==> config.mk <==
export PLATFORM = ihp-sg13g2
export DESIGN_NAME = mdu_iter
export DESIGN_NICKNAME = d
export VERILOG_FILES = /design/src/rtl/mdu_iter_pkg.sv /design/src/rtl/mdu_step.sv /design/src/rtl/mdu_iter.sv
export SDC_FILE = /design/constraint.sdc
export NUM_CORES = 1
export LEC_CHECK = 0
export ABC_AREA = 0
export BUFFER_PORTS_ARGS = -buffer_cell sg13g2_buf_1
export CORE_AREA = 30 30 414 302
export CTS_BUF_LIST = sg13g2_buf_16
export CTS_CLUSTER_SIZE = 4
export DETAILED_ROUTE_END_ITERATION = 10
export DIE_AREA = 0 0 444 332
export PLACE_DENSITY = 0.39
export SYNTH_ARGS = -nofsm -noshare
export SYNTH_HDL_FRONTEND = slang
export SYNTH_SLANG_ARGS = --single-unit
export TNS_END_PERCENT = 20
==> constraint.sdc <==
create_clock -name clk -period 3.1 [get_ports clk]
set_input_delay 0.465 -clock clk [delete_from_list [all_inputs] [get_ports clk]]
set_output_delay 0.465 -clock clk [all_outputs]
set_load 0.005 [all_outputs]
==> src/rtl/mdu_iter_pkg.sv <==
// Shared encodings for the iterative multiply/divide unit.
// ALU op codes, FSM states and the default datapath width.
package mdu_iter_pkg;

  localparam int WIDTH_DEF = 32;

  localparam logic [3:0] ALU_ADD = 4'b0000;
  localparam logic [3:0] ALU_SUB = 4'b0001;
  localparam logic [3:0] ALU_AND = 4'b0010;
  localparam logic [3:0] ALU_ORR = 4'b0011;
  localparam logic [3:0] ALU_MUL = 4'b0100;
  localparam logic [3:0] ALU_MOV = 4'b0101;
  localparam logic [3:0] ALU_DIV = 4'b0111;

  typedef enum logic [1:0] {
    S_IDLE = 2'd0,
    S_RUN  = 2'd1,
    S_DONE = 2'd2
  } state_t;

endpackage

==> src/rtl/mdu_step.sv <==
// One iteration of unsigned shift-add multiply or
// restoring divide; purely combinational.
module mdu_step #(
  parameter int WIDTH = 32
) (
  input  logic             div_i,
  input  logic [WIDTH-1:0] acc_i,
  input  logic [WIDTH-1:0] a_i,
  input  logic [WIDTH-1:0] b_i,
  output logic [WIDTH-1:0] acc_o,
  output logic [WIDTH-1:0] a_o,
  output logic [WIDTH-1:0] b_o
);

  logic [WIDTH:0]   sh;
  logic [WIDTH-1:0] diff;
  logic             ge;

  // Remainder is shifted with the next dividend bit; the
  // difference fits WIDTH bits whenever it is kept.
  assign sh   = {acc_i, a_i[WIDTH-1]};
  assign ge   = sh >= {1'b0, b_i};
  assign diff = sh[WIDTH-1:0] - b_i;

  always_comb begin
    acc_o = acc_i;
    a_o   = a_i;
    b_o   = b_i;
    if (div_i) begin
      acc_o = ge ? diff : sh[WIDTH-1:0];
      a_o   = {a_i[WIDTH-2:0], ge};
    end else begin
      acc_o = acc_i + (b_i[0] ? a_i : '0);
      a_o   = a_i << 1;
      b_o   = b_i >> 1;
    end
  end

endmodule

==> src/rtl/mdu_iter.sv <==
// Iterative MUL/DIV unit: WIDTH iterations per op,
// busy while working, one-cycle done pulse.
module mdu_iter
  import mdu_iter_pkg::*;
#(
  parameter int WIDTH = WIDTH_DEF,
  parameter int CW    = 6
) (
  input  logic             clk,
  input  logic             reset,
  input  logic             start,
  input  logic [3:0]       ALUControl,
  input  logic [WIDTH-1:0] SrcA,
  input  logic [WIDTH-1:0] SrcB,
  output logic             busy,
  output logic             done,
  output logic [WIDTH-1:0] Result,
  output logic [WIDTH-1:0] Rem,
  output logic [1:0]       ALUFlags,
  output logic             DivZero
);

  localparam logic [CW-1:0] LAST = CW'(WIDTH - 1);

  state_t           state_q;
  logic [CW-1:0]    cnt_q;
  logic             div_q;
  logic [WIDTH-1:0] acc_q, a_q, b_q;
  logic [WIDTH-1:0] res_q, rem_q;
  logic [1:0]       flg_q;
  logic             dz_q;

  logic [WIDTH-1:0] acc_n, a_n, b_n;
  logic [WIDTH-1:0] res_d, rem_d;
  logic             is_mul, is_div;

  assign is_mul = ALUControl == ALU_MUL;
  assign is_div = ALUControl == ALU_DIV;

  mdu_step #(.WIDTH(WIDTH)) u_step (
    .div_i (div_q),
    .acc_i (acc_q),
    .a_i   (a_q),
    .b_i   (b_q),
    .acc_o (acc_n),
    .a_o   (a_n),
    .b_o   (b_n)
  );

  // Final iteration output feeds the result registers.
  assign res_d = div_q ? a_n : acc_n;
  assign rem_d = div_q ? acc_n : '0;

  always_ff @(posedge clk) begin
    if (reset) begin
      state_q <= S_IDLE;
      cnt_q   <= '0;
      div_q   <= 1'b0;
      acc_q   <= '0;
      a_q     <= '0;
      b_q     <= '0;
      res_q   <= '0;
      rem_q   <= '0;
      flg_q   <= 2'b00;
      dz_q    <= 1'b0;
    end else begin
      unique case (state_q)
        S_IDLE: begin
          if (start && (is_mul || is_div)) begin
            div_q <= is_div;
            acc_q <= '0;
            a_q   <= SrcA;
            b_q   <= SrcB;
            cnt_q <= '0;
            dz_q  <= 1'b0;
            if (is_div && SrcB == '0) begin
              res_q   <= '1;
              rem_q   <= SrcA;
              flg_q   <= 2'b10;
              dz_q    <= 1'b1;
              state_q <= S_DONE;
            end else begin
              state_q <= S_RUN;
            end
          end
        end
        S_RUN: begin
          acc_q <= acc_n;
          a_q   <= a_n;
          b_q   <= b_n;
          cnt_q <= cnt_q + 1'b1;
          if (cnt_q == LAST) begin
            cnt_q   <= '0;
            res_q   <= res_d;
            rem_q   <= rem_d;
            flg_q   <= {res_d[WIDTH-1], res_d == '0};
            state_q <= S_DONE;
          end
        end
        S_DONE: state_q <= S_IDLE;
        default: state_q <= S_IDLE;
      endcase
    end
  end

  assign busy     = state_q != S_IDLE;
  assign done     = state_q == S_DONE;
  assign Result   = res_q;
  assign Rem      = rem_q;
  assign ALUFlags = flg_q;
  assign DivZero  = dz_q;

endmodule

==> Yosys cells after proc, flatten, opt, wreduce, memory -nomap -nowiden <==
Cells that the tools add are included.
{ "word_totals": {"regBits": 172, "output_inout_bits": 69} }
{ "classes": {"add_sub_neg": 3, "order_cmp": 1, "muxes": 33, "reduce_logical": 13, "n_eq_ne": 9} }
{ "op_table": {"columns": ["operator", "n"], "rows": [
  ["32-bit two-way mux", 15],
  ["32-bit case mux with 2 select lines", 5],
  ["32-bit logical NOT", 2],
  ["33-bit by 32-bit greater-or-equal comparator with 1-bit output", 1],
  ["32-bit adder", 1],
  ["32-bit subtractor", 1],
  ["2-bit two-way mux", 6],
  ["6-bit two-way mux", 2],
  ["6-bit case mux with 2 select lines", 1],
  ["4-bit by 3-bit equality test with 1-bit output, second input constant", 2],
  ["2-bit inequality test, second input constant", 4],
  ["2-bit case mux with 2 select lines", 2],
  ["6-bit by 1-bit adder with 6-bit output, second input constant", 1],
  ["6-bit by 5-bit equality test with 1-bit output, second input constant", 1],
  ["2-bit AND reduction", 3],
  ["4-bit AND reduction", 1],
  ["2-bit nonzero test", 2],
  ["3-bit AND reduction", 1],
  ["2-bit by 1-bit equality test with 1-bit output, second input constant", 1],
  ["2-bit equality test, second input constant", 1],
  ["1-bit logical AND", 2],
  ["2-bit logical NOT", 1],
  ["1-bit two-way mux", 2],
  ["1-bit logical OR", 1]
]} }

==> Depth between registers and ports, before layout <==
Gate-level depths: netlist (run 1).
{ "logic_depth": {"depth_word": 7, "ltp_mapped": 20, "depth_no_buf": 14} }

==> Cells and area by module <==
From an unflattened synthesis (run 1), not the netlist that was laid out.
{ "hier_totals": {"cells_unflattened": 2002, "area_unflattened_um2": 26544.5} }
{ "by_module_without_submodules": {"columns": ["module", "area_per_inst_um2", "instances", "seq_area_each_um2", "cells_each"], "rows": [
  ["mdu_iter", 16366.5, 1, 8377.1, 956],
  ["mdu_step", 10178.0, 1, 0.0, 1046]
]} }

==> Least setup slack after synthesis (run 1) <==
Ideal clock, no wire load.
{ "synth_path": {"path_type": "register to register", "from": "reg acc_q[13]", "to": "reg flg_q[0], in the netlist ALUFlags[0]", "slack_ns": 0.691, "required_ns": 2.972, "setup_time_ns": 0.128, "stages_incl_launch_ff": 20, "arrival_ns": 2.280, "cell_sequence": "dfrbpq_1 -> buf_2 -> buf_8 -> nor2_1 -> or4_1 -> nor4_1 -> nor2b_1 -> a221oi_1 -> buf_4 -> or2_1 -> buf_4 -> nand3_1 -> and3_1 -> buf_1 -> xnor2_1 -> o21ai_1 -> or4_1 -> nor4_1 -> nand4_1 -> o21ai_1"} }
{ "synth_between": {"elab_chain_len": 7, "elab_cells_between_ends": 10} }
{ "synth_rtl": {"columns": ["item", "line", "text"], "rows": [
  ["start: declaration", "mdu_iter.sv:28", "logic [WIDTH-1:0] acc_q, a_q, b_q;"],
  ["start signal: assignment", "mdu_iter.sv:88", "acc_q <= acc_n;"],
  ["32-bit subtractor / 33-bit by 32-bit greater-or-equal comparator with 1-bit output (equally long branches)", "mdu_step.sv:23, mdu_step.sv:22", null],
  ["32-bit two-way mux", "mdu_step.sv:30", "acc_o = ge ? diff : sh[WIDTH-1:0];"],
  ["32-bit two-way mux", "mdu_step.sv:29", "if (div_i) begin"],
  ["32-bit two-way mux *", "mdu_iter.sv:51", "assign res_d = div_q ? a_n : acc_n;"],
  ["32-bit logical NOT *", "mdu_iter.sv:96", "flg_q <= {res_d[WIDTH-1], res_d == '0};"],
  ["2-bit two-way mux *", "mdu_iter.sv:92", "if (cnt_q == LAST) begin"],
  ["2-bit case mux with 2 select lines *", "mdu_iter.sv:67", "unique case (state_q)"],
  ["end signal: assignment", "mdu_iter.sv:96", null],
  ["end: declaration", "mdu_iter.sv:30", "logic [1:0] flg_q;"]
]} }
Every way passes the cells marked *; elsewhere a longest branch is shown, timed or not. The select of a mux whose other input is x is not followed.
A chain may end at the register's enable or synchronous reset.

==> Worst setup path after layout (run 1) <==
{ "layout_path": {"from": "reg acc_q[10]", "to": "reg acc_q[8]"} }
{ "layout_between": {"elab_chain_len": 4} }
{ "layout_rtl": {"columns": ["item", "line", "text"], "rows": [
  ["33-bit by 32-bit greater-or-equal comparator with 1-bit output", "mdu_step.sv:22", "assign ge = sh >= {1'b0, b_i};"],
  ["32-bit two-way mux", "mdu_step.sv:30", null],
  ["32-bit two-way mux", "mdu_step.sv:29", null],
  ["32-bit case mux with 2 select lines", "mdu_iter.sv:67", null]
]} }
Every way passes these cells.

==> flow_summary.ini, run 1 <==
[sta]
drv_fanout = 1
hold_viol = 0
whs_ps = 273
drv_slew = 0
tightest_slew_ps = 725
finalClockSkew_ps = 10.9
relSlewSlack = 0.711
fin_crit_sh = 0.927
setup_violations = 0
setup_tns_ps = 0
max_freq_mhz = 348
min_period_ps = 2870

[power]
power_frac_seq = 0.415
intPower_w = 0.00584
pwr-share-clk = 0.432
vdd_drop_max_mv = 6.19
power_per_cell_area_nw_per_um2 = 252
swShare = 0.232
p_comb_frac = 0.153
p_switching_w = 0.00177
leakage_nw = 4640

[job]
max-cap-violations = 0

[floorplan]
core_um2 = 103000
dieArea_um2 = 147000
well_tap_count = 0
die_h_um = 332
io-pin-count = 140
start_util = 0.248
die_w_um = 444
rows = 71

[run_status]
status = complete, but fails checks
violations = max-fanout violations

[clocking]
cts_tree = built
cts.path.max_buffers = 3
hold_buffers = 0
cts.reportedPaths.clkPinSlew_ps = 30
cts_num_sinks = 171
htreeDepth = 5
clock_latency_ps = 310
cts-root-buf = buf_16
cts_buffers = 49

[final_layout]
ff_latch_area_um2 = 8390
fin_nets = 2453
syn2layout_area_growth_pct = 18.3
fill_cells = 7180
fin_util = 0.294
multi_input_area_um2 = 14500
final_area_um2 = 30200
final_cells = 2391
drive_gt1_frac = 0.0502
diodes = 0

[min_path]
hold_path.class = reg2reg

[grt]
antenna_found_initial = 1
overflow = 0
track_usage = 0.0743
grt_pass1_wl_um = 122000
grt_max_degree = 17
grt_pass1_vias = 15360

[critical_path]
end_kind = flip-flop
critPathLaunchType = flip-flop
critPathRequiredTime_ps = 3270
crit_path_max_fanout = 8
r2r_slack_ps = 230
arrival_ps = 3040
crit_type = reg2reg

[detailed_routing]
wl_per_cell_um = 35.7
wl_metal3_um = 44200
ant_nets = 0
first_iter_violations = 707
drt-total-wl_um = 85400
drc = 0
vias = 14676
via_per_inst = 6.14
wl_metal2_um = 38800
wl_metal4_um = 1760
firstDrtPassIters = 5

[synth]
ys_seq_elements = 171
synth_comb_area_leader = simple AND/OR/NAND/NOR gates
yosys_warnings = 1
syn-mean-instance-area_um2 = 12.9
synth-simple-area-share = 0.249
synth_mux_area_frac = 0.0291
ys.flop_type = dfrbpq_1
synth-compound-area-share = 0.235
synth_area_um2 = 25600
synth.distinct_cells = 38
synth_xor_area_frac = 0.0551
syn_inst = 1979
ys_seq_area_frac = 0.328

[place]
placed_area_um2 = 27800
io_buffers = 139
dp.cells = 2315
place.gp.congestion = 0.507
dp_hpwl_um = 71200
## cell families after synthesis
kind of cell	after synthesis
AOI/OAI and AO/OA	603
xor gates and xnor gates	97
buffers and inverters	313
DFF	171
muxes	41
other	1
and+or+nand+nor	753
## critical path: stages (launching register included)
cell,delay (ps)
dfrbpq_1,290
buf_1,230
nor2b_1,150
a21o_1,140
a21o_1,110
a22oi_1,120
and3_1,120
o21ai_1,50
nand3_1,130
a21o_1,170
a221oi_1,140
buf_2,140
nor3_2,50
a22oi_1,160
buf_8,140
buf_8,80
buf_1,90
and3_1,130
o21ai_1,70
buf_2,100
a221oi_1,110
## stage by stage
step	setup WS (ps)	power, W
floorplan	691	0.00398
global placement	-66.0	0.00430
detailed placement	-93.7	0.00430
CTS	-34.1	0.00763
global route	-10.8	0.00789
finish	227	0.00761
## power groups by stage
stage / logic, W / registers [W] / clock network (W)
detailed placement: 0.00112 / 0.00318 / 0
global route: 0.00128 / 0.00317 / 0.00344
floorplan: 0.000869 / 0.00311 / 0
global placement: 0.00112 / 0.00318 / 0
CTS: 0.00113 / 0.00316 / 0.00334
finish: 0.00116 / 0.00316 / 0.00329
## cell usage in the layout, fill, tap and decap left out, types with 3 or more instances in the layout
| cell type | instances |
|---|---|
| a21oi_2 | 3 |
| xor2_1 | 15 |
| nor4_2 | 4 |
| xnor2_1 | 82 |
| or3_1 | 5 |
| tiehi | 171 |
| and2_1 | 34 |
| nand4_1 | 20 |
| buf_2 | 30 |
| a221oi_1 | 66 |
| a21o_1 | 28 |
| inv_1 | 74 |
| buf_16 | 49 |
| a21oi_1 | 275 |
| o21ai_1 | 197 |
| nor3_1 | 65 |
| a22oi_1 | 34 |
| nor4_1 | 26 |
| nand3b_1 | 6 |
| or2_1 | 23 |
| nor2b_1 | 35 |
| nand3_1 | 32 |
| or4_1 | 5 |
| nor2_1 | 220 |
| dfrbpq_1 | 164 |
| buf_4 | 7 |
| inv_2 | 3 |
| and3_1 | 28 |
| dfrbpq_2 | 7 |
| buf_8 | 11 |
| nand2b_1 | 34 |
| nand2_1 | 210 |
| mux2_1 | 41 |
| buf_1 | 380 |
## path summary, 6_finish.rpt
| kind | endpoint | startpoint | depth (start not counted) |
|---|---|---|---|
| worst min register to register | cnt_q[5]$_SDFFE_PP0P_ | cnt_q[5]$_SDFFE_PP0P_ | 1 |
| worst min-delay path | cnt_q[5]$_SDFFE_PP0P_ | cnt_q[5]$_SDFFE_PP0P_ | 1 |
| worst max-delay path | acc_q[8]$_SDFFE_PP0P_ | acc_q[10]$_SDFFE_PP0P_ | 20 |
| worst max register to register | acc_q[8]$_SDFFE_PP0P_ | acc_q[10]$_SDFFE_PP0P_ | 20 |
## cell type report
cell class              instances  share of cell area
flip-flops and latches        171               0.278
inverters                      67              0.0124
clock inverters                11             0.00198
tie cells                     171              0.0411
repair buffers                428               0.112
multi-input cells            1494               0.481
clock buffers                  49              0.0735
## timing repair
| action | in CTS | in global routing |
|---|---|---|
| resized for setup | 1 | 16 |
| endpoints found under the setup margin | 12 | 59 |
| hold endpoints to repair | 0 | 0 |
| pin swaps | 1 | 16 |
| setup buffers | 1 | 15 |
## cells in the mapped netlist, drive strengths merged, types with 35 or more instances
library cell  number  area share
o21ai            197       0.070
nand2            211       0.060
a221oi            66       0.037
dfrbpq           171        0.33
nor2b             36       0.013
a21oi            278       0.099
mux2              41       0.029
nand2b            35       0.013
buf              246       0.089
inv               67       0.015
xnor2             82       0.047
nor2             221       0.063
nor3              66       0.023
## flip-flops by register name, indices dropped and copies added (netlist names), 2 cells and up
signal   flops
Rem         32
Result      32
a_q         32
acc_q       32
b_q         32
cnt_q        6
state_q      2
## per-layer routing
layer / track usage / part of all wire / vias up
Metal1: - / - / 7558
Metal2: 0.152 / 0.45 / 6800
Metal3: 0.142 / 0.52 / 304
Metal4: 0.000672 / 0.021 / 14
Metal5: 0.00170 / 0.0079 / -
(Power assumes the default switching activity.)
==> run 2: changes to the inputs <==
- CORE_AREA: 30 30 414 302 -> 30 30 351 354
- DIE_AREA: 0 0 444 332 -> 0 0 381 384
- PLACE_DENSITY: 0.39 -> 0.4
==> run 2 against run 1 <==
The flow still finishes with violations (max-fanout violations). Via count fell by 2.4%. Global-route usage down 0.31 points. Fmax increased by 0.45%. Design area down 0.76%. Sequential share of layout area grew 0.19 points. Cell count is 0.84% lower. Hold slack got worse by 3.7 ps. Combinational power fell by 4%. Sequential power is essentially flat. Highest routed layer unchanged.
==> flow_summary.ini, run 2 (synthesis results as in run 1) <==
[detailed_routing]
vias = 14321
drt-total-wl_um = 80000
wl_per_cell_um = 33.7
ant_nets = 0
first_iter_violations = 708
drc = 0
firstDrtPassIters = 4
via_per_inst = 6.04

[final_layout]
final_common_cell = buf_1
drive_gt1_frac = 0.0468
fill_cells = 7165
fin_util = 0.291
fin_nets = 2433
diodes = 0
final_cell_mix = buf_1 (375), a21oi_1 (274), nor2_1 (220)
syn2layout_area_growth_pct = 17.4

[grt]
track_usage = 0.0711
overflow = 0
grt_pass1_wl_um = 115000
grt_max_degree = 17
grt_pass1_vias = 14732
antenna_found_initial = 0

[clocking]
htreeDepth = 5
cts.path.max_buffers = 3
cts_tree = built
cts-root-buf = buf_16
clock_latency_ps = 320
cts_buffers = 49
cts.reportedPaths.clkPinSlew_ps = 20
hold_buffers = 0
cts_num_sinks = 171

[critical_path]
crit_type = reg2reg
crit_path_max_fanout = 8
critPathSlowestCell = dfrbpq_1
crit_family = simple AND/OR/NAND/NOR gates
r2r_slack_ps = 240
cp_num_buf_inv = 3
end_kind = flip-flop
critPathRequiredTime_ps = 3290
critPathLaunchType = flip-flop
crit_chain = buf_2 -> buf_1 -> nand2_1 -> xnor2_1 -> nand4_1 -> buf_2 -> nor4_2 -> a21o_2 -> nand2_1 -> o21ai_1 -> xnor2_1 -> o21ai_1 -> nand4_1 -> or4_1 -> nor4_1 -> nand4_1 -> o21ai_1
slowest_delay_ps = 230
arrival_ps = 3050

[place]
dpl_worst_slack_ps = -83.1
io_buffers = 139
place.gp.congestion = 0.530
dp_hpwl_um = 66400

[sta]
max_freq_mhz = 350
min_period_ps = 2860
drv_slew = 0
fin_crit_sh = 0.923
hold_viol = 0
setup_violations = 0
tightest_slew_ps = 648
finalClockSkew_ps = 11.5
drv_fanout = 1
relSlewSlack = 0.742
final.setup.worst_slack_ps = 240

[floorplan]
rows = 85
start_util = 0.248
die_h_um = 384
io-pin-count = 140
die_w_um = 381
well_tap_count = 0
dieArea_um2 = 146000
core_um2 = 103000

[job]
max-cap-violations = 0

[run_status]
status = complete, but fails checks
violations = max-fanout violations

[power]
vdd_drop_max_mv = 6.02
leakage_nw = 4660
power_per_cell_area_nw_per_um2 = 251

[min_path]
hold_path.class = reg2reg
## run 2: cell count changes in the layout (fill, tap and decap cells not counted), moves of 2 or more
cell and change:
a21o_1 -2, inv_1 -3, buf_1 -5, dfrbpq_1 +4, dfrbpq_2 -4, buf_4 -5
buf_8 -6, nor4_2 +4, buf_2 -4, nor4_1 -4, inv_2 +2, a21o_2 +2
## run 2: stage by stage
stage	hold WS (ps)	TNS (ps)	std cells	cell area (um^2)	power, W
2_1_floorplan	255	0	2149	26800	0.00398
3_3_place_gp	269	-9.34	2280	27400	0.00423
3_5_place_dp	267	-83.1	2280	27400	0.00423
4_1_cts	272	-29.9	2341	29700	0.00753
5_1_grt	301	-18.3	2371	30000	0.00782
6_report	269	0	2371	30000	0.00752
## run 2: worst reg2reg max path, stage by stage (launching register included)
cell and delay [ps]:
dfrbpq_1 230, buf_2 160, buf_1 150, nand2_1 80, xnor2_1 150, nand4_1 130, buf_2 110, nor4_2 210
a21o_2 190, nand2_1 80, o21ai_1 140, xnor2_1 170, o21ai_1 190, nand4_1 140, or4_1 220, nor4_1 180
nand4_1 150, o21ai_1 50
## run 2: per-layer routing
metal | track usage | vias to the layer above | share of wire | wire length, um
Metal4 | 0.000602 | 2 | 0.017 | 1350
Metal1 | - | 7521 | - | -
Metal5 | 0 | - | 0.00063 | 50
Metal2 | 0.148 | 6586 | 0.46 | 36800
Metal3 | 0.136 | 212 | 0.52 | 41800
## run 2: final timing paths
| kind | start | endpoint | cells past startpoint |
|---|---|---|---|
| max | b_q[0]$_SDFFE_PP0P_ | ALUFlags[0]$_SDFFE_PP0P_ | 17 |
| min | cnt_q[5]$_SDFFE_PP0P_ | cnt_q[5]$_SDFFE_PP0P_ | 1 |
| max reg2reg | b_q[0]$_SDFFE_PP0P_ | ALUFlags[0]$_SDFFE_PP0P_ | 17 |
| min reg2reg | cnt_q[5]$_SDFFE_PP0P_ | cnt_q[5]$_SDFFE_PP0P_ | 1 |
## run 2: area by class of cell
class | instances | area (um^2) | share of cell area
clock inverters | 11 | 59.9 | 0.00200
repair buffers | 408 | 3100 | 0.104
inverters | 67 | 385 | 0.0128
tie cells | 171 | 1240 | 0.0414
clock buffers | 49 | 2220 | 0.0741
flip-flops and latches | 171 | 8380 | 0.279
multi-input cells | 1494 | 14600 | 0.487
## run 2: what timing repair did
| action | 4_1_cts | 5_1_grt |
|---|---|---|
| setup buffers | 1 | 30 |
| endpoints found under the setup margin | 8 | 59 |
| resized for setup | 1 | 21 |
| pin swaps | 2 | 21 |
## run 2: report_power, final
part,switching (W),total (W),internal (W)
sequential,0.0000729,0.00315,0.00308
clock,0.000950,0.00325,0.00230
combinational,0.000679,0.00111,0.000434
